### config.mk
export PLATFORM = asap7
export DESIGN_NAME = uart_rx
export DESIGN_NICKNAME = d
export VERILOG_FILES = /design/src/rtl/uart_rx_pkg.sv /design/src/rtl/uart_rx_sampler.sv /design/src/rtl/uart_rx.sv
export SDC_FILE = /design/constraint.sdc
export NUM_CORES = 1
export LEC_CHECK = 0
export ABC_AREA = 1
export BUFFER_PORTS_ARGS = -buffer_cell BUFx2_ASAP7_75t_R
export CORE_ASPECT_RATIO = 1.5
export CORE_UTILIZATION = 40
export CORNER = WC
export CTS_BUF_LIST = BUFx16f_ASAP7_75t_R
export DETAILED_ROUTE_END_ITERATION = 8
export SETUP_SLACK_MARGIN = 30.0
export SLEW_MARGIN = 30
export SYNTH_ARGS = -nofsm -noshare
export SYNTH_HDL_FRONTEND = slang
export SYNTH_SLANG_ARGS = --single-unit
### constraint.sdc
# times in ps, capacitances in fF
create_clock -name clk -period 455 [get_ports clk]
set_input_delay 45.5 -clock clk [delete_from_list [all_inputs] [get_ports clk]]
set_output_delay 45.5 -clock clk [all_outputs]
set_load 3 [all_outputs]
### src/rtl/uart_rx_pkg.sv
// Shared types and helpers for the UART receiver.
package uart_rx_pkg;

  localparam int DATA_W = 8;

  // Encoding matches the transmitter so state dumps line up across the link.
  typedef enum logic [2:0] {
    IDLE   = 3'd0,
    START  = 3'd1,
    DATA   = 3'd2,
    PARITY = 3'd3,
    STOP   = 3'd4
  } rx_state_e;

  // Expected parity bit: typ=0 even, typ=1 odd.
  function automatic logic calc_par(input logic [DATA_W-1:0] data, input logic typ);
    return (^data) ^ typ;
  endfunction

endpackage

### src/rtl/uart_rx_sampler.sv
// RX line synchronizer, per-bit oversampling counter and bit-value decision.
// UART_RX_MAJORITY_VOTE_EN selects 3-point majority voting instead of a single mid-bit sample.
module uart_rx_sampler #(
  parameter int PRESCALE = 8
) (
  input  logic clk,
  input  logic reset,
  input  logic rx_in,
  input  logic cnt_en,
  output logic rx_s,
  output logic sample_bit,
  output logic bit_end
);

  localparam int EW = $clog2(PRESCALE);
  localparam logic [EW-1:0] MID  = EW'(PRESCALE / 2);
  localparam logic [EW-1:0] LAST = EW'(PRESCALE - 1);

  logic          rx_m;
  logic [EW-1:0] edge_cnt;

  // Synchronizer resets to the idle line level so reset never looks like a start bit.
  always_ff @(posedge clk) begin
    if (reset) begin
      rx_m <= 1'b1;
      rx_s <= 1'b1;
    end else begin
      rx_m <= rx_in;
      rx_s <= rx_m;
    end
  end

  always_ff @(posedge clk) begin
    if (reset || !cnt_en || edge_cnt == LAST) begin
      edge_cnt <= '0;
    end else begin
      edge_cnt <= edge_cnt + 1'b1;
    end
  end

  assign bit_end = cnt_en && (edge_cnt == LAST);

`ifdef UART_RX_MAJORITY_VOTE_EN
  localparam logic [EW-1:0] MID_LO = EW'(PRESCALE / 2 - 1);
  localparam logic [EW-1:0] MID_HI = EW'(PRESCALE / 2 + 1);

  logic [2:0] votes;

  always_ff @(posedge clk) begin
    if (reset) begin
      votes <= 3'b111;
    end else if (cnt_en) begin
      if (edge_cnt == MID_LO) votes[0] <= rx_s;
      if (edge_cnt == MID)    votes[1] <= rx_s;
      if (edge_cnt == MID_HI) votes[2] <= rx_s;
    end
  end

  assign sample_bit = (votes[0] & votes[1]) | (votes[0] & votes[2]) | (votes[1] & votes[2]);
`else
  logic sample_q;

  always_ff @(posedge clk) begin
    if (reset) begin
      sample_q <= 1'b1;
    end else if (cnt_en && edge_cnt == MID) begin
      sample_q <= rx_s;
    end
  end

  assign sample_bit = sample_q;
`endif

endmodule

### src/rtl/uart_rx.sv
// UART receiver: start, 8 data bits LSB-first, optional parity, stop; 1-cycle result pulses.
// Sampling mode (UART_RX_MAJORITY_VOTE_EN) is chosen inside uart_rx_sampler.
module uart_rx
  import uart_rx_pkg::*;
#(
  parameter int PRESCALE = 8
) (
  input  logic              clk,
  input  logic              reset,
  input  logic              RX_IN,
  input  logic              PAR_EN,
  input  logic              PAR_TYP,
  output logic [DATA_W-1:0] P_DATA,
  output logic              DATA_VALID,
  output logic              PAR_ERR,
  output logic              STP_ERR,
  output logic              Busy
);

  rx_state_e         state;
  logic [2:0]        bit_cnt;
  logic [DATA_W-1:0] shift_reg;
  logic              par_en_q;
  logic              par_typ_q;
  logic              par_bad;
  logic              rx_s;
  logic              sample_bit;
  logic              bit_end;
  logic              cnt_en;

  // The IDLE cycle that sees the start edge is not counted, so bit timing starts in START.
  assign cnt_en = (state != IDLE);
  assign Busy   = (state != IDLE);

  uart_rx_sampler #(.PRESCALE(PRESCALE)) u_sampler (
    .clk        (clk),
    .reset      (reset),
    .rx_in      (RX_IN),
    .cnt_en     (cnt_en),
    .rx_s       (rx_s),
    .sample_bit (sample_bit),
    .bit_end    (bit_end)
  );

  always_ff @(posedge clk) begin
    if (reset) begin
      state      <= IDLE;
      bit_cnt    <= '0;
      shift_reg  <= '0;
      par_en_q   <= 1'b0;
      par_typ_q  <= 1'b0;
      par_bad    <= 1'b0;
      P_DATA     <= '0;
      DATA_VALID <= 1'b0;
      PAR_ERR    <= 1'b0;
      STP_ERR    <= 1'b0;
    end else begin
      DATA_VALID <= 1'b0;
      PAR_ERR    <= 1'b0;
      STP_ERR    <= 1'b0;
      case (state)
        IDLE: begin
          if (!rx_s) begin
            state     <= START;
            par_en_q  <= PAR_EN;
            par_typ_q <= PAR_TYP;
            par_bad   <= 1'b0;
            bit_cnt   <= '0;
          end
        end
        START: begin
          if (bit_end) state <= sample_bit ? IDLE : DATA;
        end
        DATA: begin
          if (bit_end) begin
            shift_reg <= {sample_bit, shift_reg[DATA_W-1:1]};
            bit_cnt   <= bit_cnt + 3'd1;
            if (bit_cnt == 3'd7) state <= par_en_q ? PARITY : STOP;
          end
        end
        PARITY: begin
          if (bit_end) begin
            par_bad <= (calc_par(shift_reg, par_typ_q) != sample_bit);
            state   <= STOP;
          end
        end
        STOP: begin
          if (bit_end) begin
            STP_ERR <= !sample_bit;
            PAR_ERR <= par_bad;
            if (sample_bit && !par_bad) begin
              P_DATA     <= shift_reg;
              DATA_VALID <= 1'b1;
            end
            state <= IDLE;
          end
        end
        default: state <= IDLE;
      endcase
    end
  end

endmodule

==> flow_summary.rst, run 1 <==
.. list-table::
   :header-rows: 1

   * - Metric
     - Value
   * - Result of the run
     - complete, no violations
   * - Static leakage
     - 0.369 uW
   * - Final count of hold timing violations
     - 0
   * - Total area of multi-input combinational cells
     - 10.9 sq um
   * - Floorplan die width
     - 8.24 um
   * - Remaining number of nets flagged by the antenna check after routing
     - 0
   * - Number of setup buffers added after CTS
     - 0
   * - Total Wirelength
     - 357 um
   * - Detailed-route DRC error count
     - 0
   * - GP Congestion
     - 0.517
   * - HPWL reported at the end of detailed placement
     - 279 um
   * - Die outline height
     - 11.4 um
   * - Largest cells by area after synthesis
     - DFFHQNx1_ASAP7_75t_R 42%, AOI21x1_ASAP7_75t_R 7.0%, NAND2x1_ASAP7_75t_R 6.4%
   * - Number of synthesized register bits
     - 34
   * - Fraction of post-synthesis cell area in the top cell type by area
     - 42.5%
   * - Longest Clk Path Bufs
     - 2
   * - Antenna cell count
     - 0
   * - Share of synthesized area occupied by flip-flops and latches
     - 42.5%
   * - Syn Area/Cell
     - 0.130 sq um
   * - Net switching component of the power
     - 36.8 uW
   * - Number of buffers added to fix hold violations after cts
     - 0
   * - Clock Pin Slew Worst Setup and Hold Paths
     - 14 ps
   * - Initial core utilization
     - 40.9%
   * - Async set or reset register ratio after synthesis
     - 0%
   * - Unrepaired setup endpoints after global routing
     - false
   * - Cell area after technology mapping
     - 23.3 sq um
   * - Global-route wire length before repair
     - 600 um
   * - Routed via count divided by cell count
     - 5.38
   * - Post-synthesis to final-layout area growth
     - 17.0%
   * - Stage delay of the slowest cell on the critical path
     - 107 ps
   * - GR Util All Layers
     - 5.20%
   * - Number of standard cells after synthesis
     - 179
   * - Later-pin clock latency in the skew report
     - 55 ps
   * - Max cap viols
     - 0
   * - Post-CTS resize count
     - 0
   * - Clk Tree Root Cell
     - BUFx16f_ASAP7_75t_R
   * - Top cells by instance count after synthesis
     - 34 x DFFHQNx1_ASAP7_75t_R, 31 x INVx1_ASAP7_75t_R, 17 x NAND2x1_ASAP7_75t_R
   * - Crit-path slowest cell
     - DFFHQNx1_ASAP7_75t_R
   * - Total M3 wirelength after detailed routing
     - 195 um
   * - WL M4
     - 19 um
   * - Crit path max-delay family
     - simple AND/OR/NAND/NOR gates
   * - GRT M3 Usage
     - 11.7%
   * - Most repeated cell in the gate-level netlist after synthesis
     - DFFHQNx1_ASAP7_75t_R
   * - Synthesized net count
     - 184
   * - Fraction of final layout cells sized beyond drive strength 1
     - 33.2%
   * - CTS H-tree depth
     - 2
   * - Min-Delay Startpoint
     - RX_IN
   * - Synth area leader
     - DFFHQNx1_ASAP7_75t_R
   * - Remaining global-route overflow
     - 0
   * - Critical Path AT
     - 418 ps
   * - Max Freq
     - 2610 MHz
   * - Wire length on M2
     - 130 um
   * - Sequential fraction of design power
     - 42.4%
   * - Register area
     - 9.91 sq um
   * - Minimum clock period after layout
     - 383 ps
   * - Sum of buffers and inverters on the critical path
     - 1
   * - Number of optimization iterations in the first detailed-route pass
     - 2
   * - Detailed-route wire length per cell
     - 1.37 um
   * - # setup viols final
     - 0
   * - Layout net count
     - 197
   * - Data required time at the worst endpoint
     - 490 ps
   * - Fillcell total
     - 290
   * - Logic depth of the worst register-to-register path
     - 6
   * - Pint
     - 139 uW
   * - Period Utilization, post-route
     - 84.2%
   * - CTS Buf Count
     - 5
   * - Busiest metal layer after global routing
     - M3
   * - Predominant post-synthesis flop cell
     - DFFHQNx1_ASAP7_75t_R
   * - Proportion of total power due to net switching
     - 21.0%
   * - Setup TNS after final layout
     - 0 ps
   * - Crit path launch
     - state[1]
   * - Grt M2 use
     - 9.37%
   * - Hold Path Class
     - in -> reg
   * - Sinks on the clock net
     - 34
   * - Reg-to-reg setup timing slack
     - 72 ps
   * - Worst relative slew slack
     - 62.0%
   * - I/O pins
     - 17
   * - Reg-to-reg critical path startpoint
     - state[1]
   * - Ratio of total power to cell area
     - 6430 nW/um^2
   * - Total die area
     - 93.5 sq um
   * - Initial detailed-routing violation count
     - 5
   * - Setup slack at placement
     - 71.2 ps
   * - M4 Resource Use GR
     - 1.96%
   * - Max Fanout on Critical Path
     - 18
   * - Share of power burned in combinational logic
     - 6.7%
   * - Count of distinct cell types in the synthesized netlist
     - 26
   * - Via count
     - 1403
   * - Endpoint class of the critical path
     - flop
   * - Pin slew with the least headroom to its limit
     - 122 ps
   * - Row count
     - 34
   * - Number of global-route vias before repair
     - 1376
   * - Class of the most critical setup path
     - reg -> reg
   * - Total count of max-transition violations in the final report
     - 0
   * - Number of buffers inserted by port buffering
     - 16
   * - Placeable Area
     - 57.0 sq um
   * - CP Capture Point
     - bit_cnt[2]
   * - Largest net degree at the start of global routing
     - 19
   * - Total number of cells along the worst setup path
     - 6
   * - TritonCTS clock tree
     - done
   * - Endpoint of the most critical register-to-register path
     - bit_cnt[2]
   * - Yosys Warn Count
     - 1
   * - Share of power burned in the clock network
     - 50.8%
   * - Crit path cell chain
     - INVx1 -> AND3x2 -> NAND2x2 -> AND2x4 -> OR3x1 -> AOI21x1
   * - VDD IR max
     - 2020 uV
   * - Startpoint types
     - flop
   * - Fin worst setup slack
     - 71.8 ps
   * - Post-Route Skew
     - 2.39 ps
## power groups by stage
stage          sequential (uW)  combinational, uW  clock [uW]
4_1_cts                   74.6               11.9        90.4
2_1_floorplan             76.0               9.96           0
6_report                  74.6               11.8        89.3
3_3_place_gp              76.1               11.8           0
5_1_grt                   74.6               12.4        92.6
3_5_place_dp              76.2               11.8           0
## per-stage QoR
| step | hold WS [ps] | instance area [sq um] | power, uW | util, % | cells |
|---|---|---|---|---|---|
| CTS | 28.3 | 27.3 | 177 | 47.9 | 261 |
| floorplan | 58.7 | 23.3 | 85.9 | - | 179 |
| detailed placement | 68.9 | 25.5 | 88.0 | 44.8 | 253 |
| global placement | 68.1 | 25.5 | 87.9 | 44.8 | 253 |
| finish | 28.6 | 27.3 | 176 | 47.9 | 261 |
| global route | 27.5 | 27.3 | 180 | 47.9 | 261 |
## cell type report
class                   instances  share of cell area, %
well taps                      68                   7.26
flip-flops and latches         34                   36.3
inverters                      32                   5.18
clock inverters                 3                  0.640
repair buffers                 18                   4.80
multi-input cells             101                   40.0
clock buffers                   5                   5.87
## worst register-to-register path, stage by stage (launching register included)
cell	delay [ps]
DFFHQNx1_ASAP7_75t_R	107
INVx1_ASAP7_75t_R	26
AND3x2_ASAP7_75t_R	58
NAND2x2_ASAP7_75t_R	51
AND2x4_ASAP7_75t_R	53
OR3x1_ASAP7_75t_R	50
AOI21x1_ASAP7_75t_R	20
## kinds of logic after synthesis
kind of cell | after synthesis | synth area share [%]
simple gates | 45 | 18.9
buf+inv | 44 | 10.7
compound gates | 46 | 21.0
fa+ha+maj | 1 | 0.562
flops | 34 | 42.5
xor+xnor | 9 | 6.25
## routing by layer
layer | share of wire [%] | vias up
M1 | - | 591
M2 | 36 | 744
M3 | 55 | 54
M4 | 5.3 | 14
M5 | 3.1 | 0
M6 | 0 | 0
M7 | 0 | -
## placed cells by master (no fill, tap or decap), drive strengths merged
cell and n:
INV 35, DFFHQN 34, BUF 23, NAND2 18, AOI21 14, AO21 12, AND3 10, OA211 9
XOR2 9, OA21 7, AND2 6, OR3 4, NOR2 4, OAI21 3, NAND3 1, MAJ 1
AO32 1, OR2 1, AND4 1
## worst min path at each step
stage                endpoint  slack [ps]  depth (start not counted)
6_report       u_sampler.rx_m          29                          2
2_1_floorplan       P_DATA[2]          59                          2
3_3_place_gp   u_sampler.rx_s          68                          1
5_1_grt        u_sampler.rx_m          28                          2
4_1_cts        u_sampler.rx_m          28                          2
3_5_place_dp   u_sampler.rx_s          69                          1
Note: power is estimated with default switching activity, not from simulation.
==> run 2, diff against run 1 <==
==> constraint.sdc (replaced) <==
# times in ps, capacitances in fF
create_clock -name clk -period 380 [get_ports clk]
set_input_delay 38 -clock clk [delete_from_list [all_inputs] [get_ports clk]]
set_output_delay 38 -clock clk [all_outputs]
set_load 3 [all_outputs]
==> run 2 against run 1 <==
Clock power grew 20%. Non-clock buffer count grew 15. Clock-buffer cell count is the same. Routed wire length grew 8.4%. Hold slack lost 6.8 ps. Global-route usage grew 0.30 points. Critical path type unchanged. First-iteration DRC count grew to 5.0 times the previous value. Combinational power grew 41%.
==> flow_summary.rst, run 2 (same netlist as run 1, synthesis figures left out) <==
.. list-table::
   :header-rows: 1

   * - Metric
     - Value
   * - Total count of max-transition violations in the final report
     - 0
   * - VDD IR max
     - 2010 uV
   * - Most frequent cells in the layout
     - 34 x DFFHQNx1_ASAP7_75t_R, 33 x BUFx2_ASAP7_75t_R, 31 x INVx1_ASAP7_75t_R
   * - Number of buffers inserted by port buffering
     - 16
   * - Final count of hold timing violations
     - 0
   * - Startpoint types
     - flop
   * - Ratio of total power to cell area
     - 7390 nW/um^2
   * - Die outline height
     - 11.4 um
   * - Setup TNS after final layout
     - 0 ps
   * - CTS H-tree depth
     - 2
   * - Antenna cell count
     - 0
   * - Remaining number of nets flagged by the antenna check after routing
     - 0
   * - HPWL reported at the end of detailed placement
     - 292 um
   * - Floorplan die width
     - 8.24 um
   * - Initial detailed-routing violation count
     - 25
   * - Number of buffers added to fix hold violations after cts
     - 0
   * - Commonest non-fill, non-tap cell in the layout
     - DFFHQNx1_ASAP7_75t_R
   * - I/O pins
     - 17
   * - Layout Cells excl Fill
     - 277
   * - Via count
     - 1454
   * - Number of global-route vias before repair
     - 1488
   * - Sinks on the clock net
     - 34
   * - Post-Route Skew
     - 2.47 ps
   * - Post-synthesis to final-layout area growth
     - 23.5%
   * - Hold Path Class
     - in -> reg
   * - Final Cell Area
     - 28.8 sq um
   * - Max Fanout on Critical Path
     - 4
   * - Longest Clk Path Bufs
     - 2
   * - Max Freq
     - 2980 MHz
   * - Remaining global-route overflow
     - 0
   * - Reg-to-reg setup timing slack
     - 44 ps
   * - Largest net degree at the start of global routing
     - 14
   * - Critical Path AT
     - 367 ps
   * - Detailed-route wire length per cell
     - 1.40 um
   * - Max cap viols
     - 0
   * - Overall Power
     - 213 uW
   * - GP Congestion
     - 0.516
   * - Worst hold slack across all endpoints
     - 21.8 ps
   * - Fillcell total
     - 311
   * - Cell Count Post-Placement
     - 261
   * - Placement Cell Area
     - 26.1 sq um
   * - Placeable Area
     - 57.0 sq um
   * - Fraction of final layout cells sized beyond drive strength 1
     - 38.3%
   * - Initial core utilization
     - 40.9%
   * - CTS Buf Count
     - 5
   * - Routed via count divided by cell count
     - 5.25
   * - Class of the most critical setup path
     - reg -> reg
   * - Total area of multi-input combinational cells
     - 11.3 sq um
   * - Global-route wire length before repair
     - 639 um
   * - Unrepaired setup endpoints after global routing
     - false
   * - Endpoint class of the critical path
     - flop
   * - Register area
     - 9.91 sq um
   * - Later-pin clock latency in the skew report
     - 55 ps
   * - # setup viols final
     - 0
   * - Static leakage
     - 0.395 uW
   * - Result of the run
     - complete, no violations
   * - GR Util All Layers
     - 5.50%
   * - Period Utilization, post-route
     - 88.4%
   * - Detailed-route DRC error count
     - 0
   * - TritonCTS clock tree
     - done
   * - Total Wirelength
     - 387 um
   * - Clock Pin Slew Worst Setup and Hold Paths
     - 14 ps
   * - Total die area
     - 93.5 sq um
   * - Pin slew with the least headroom to its limit
     - 129 ps
   * - Worst relative slew slack
     - 59.7%
   * - Row count
     - 34
   * - Layout net count
     - 213
   * - Data required time at the worst endpoint
     - 411 ps
   * - Number of optimization iterations in the first detailed-route pass
     - 2
   * - Minimum clock period after layout
     - 336 ps
   * - Clk Tree Root Cell
     - BUFx16f_ASAP7_75t_R
run 2: cell types whose count changed in the layout (fill, tap and decap cells not counted), sizes merged:
cell / delta
BUF: +15
NAND3: +1
run 2: final cells by class:
class                           count  share of cell area, %
Clock inverter                      3                  0.607
Clock buffer                        5                   5.56
Multi-Input combinational cell    102                   39.3
Inverter                           32                   4.96
Sequential cell                    34                   34.4
Timing Repair Buffer               33                   8.35
Tap cell                           68                   6.88
run 2: worst max-delay path, stage by stage, from the launching register on:
cell and delay [ps]:
DFFHQNx1_ASAP7_75t_R 99, XOR2x2_ASAP7_75t_R 67, XOR2x2_ASAP7_75t_R 47, XOR2x1_ASAP7_75t_R 42, NOR2x1_ASAP7_75t_R 19, OAI21x1_ASAP7_75t_R 17, AOI21x1_ASAP7_75t_R 19
run 2: path summary, 6_finish.rpt:
path,from,to,cells after the start
worst max register to register,shift_reg[5],par_bad,6
worst min-delay path,RX_IN,u_sampler.rx_m,2
worst min register to register,u_sampler.rx_m,u_sampler.rx_s,1
worst max-delay path,shift_reg[5],par_bad,6
run 2: power by group:
group / internal [uW] / total [uW] / switching [uW]
combinational: 8.20 / 16.6 / 8.18
clock: 72.3 / 107 / 35.1
sequential: 87.0 / 89.0 / 1.93
run 2: what timing repair did:
item                       in CTS  in global routing
gates cloned                    0                  1
setup buffers                   2                  5
pin swaps                       0                  2
resized for setup               0                  3
setup endpoints to repair       1                 20
run 2: routing by layer:
metal / up-vias / wire length, um / track usage [%] / part of all wire [%]
M1: 624 / - / - / -
M2: 774 / 138 / 9.62 / 36
M3: 38 / 216 / 12.6 / 56
M4: 18 / 15 / 1.87 / 3.9
M5: 0 / 16 / 2.48 / 4.1
M6: 0 / 0 / 0 / 0
M7: - / 0 / 0 / 0
run 2: stage by stage:
stage          util, %  setup slack [ps]
2_1_floorplan        -              28.0
3_3_place_gp      45.8              33.6
3_5_place_dp      45.8              29.0
4_1_cts           49.2              33.8
5_1_grt           50.6              29.8
6_report          50.6              43.9
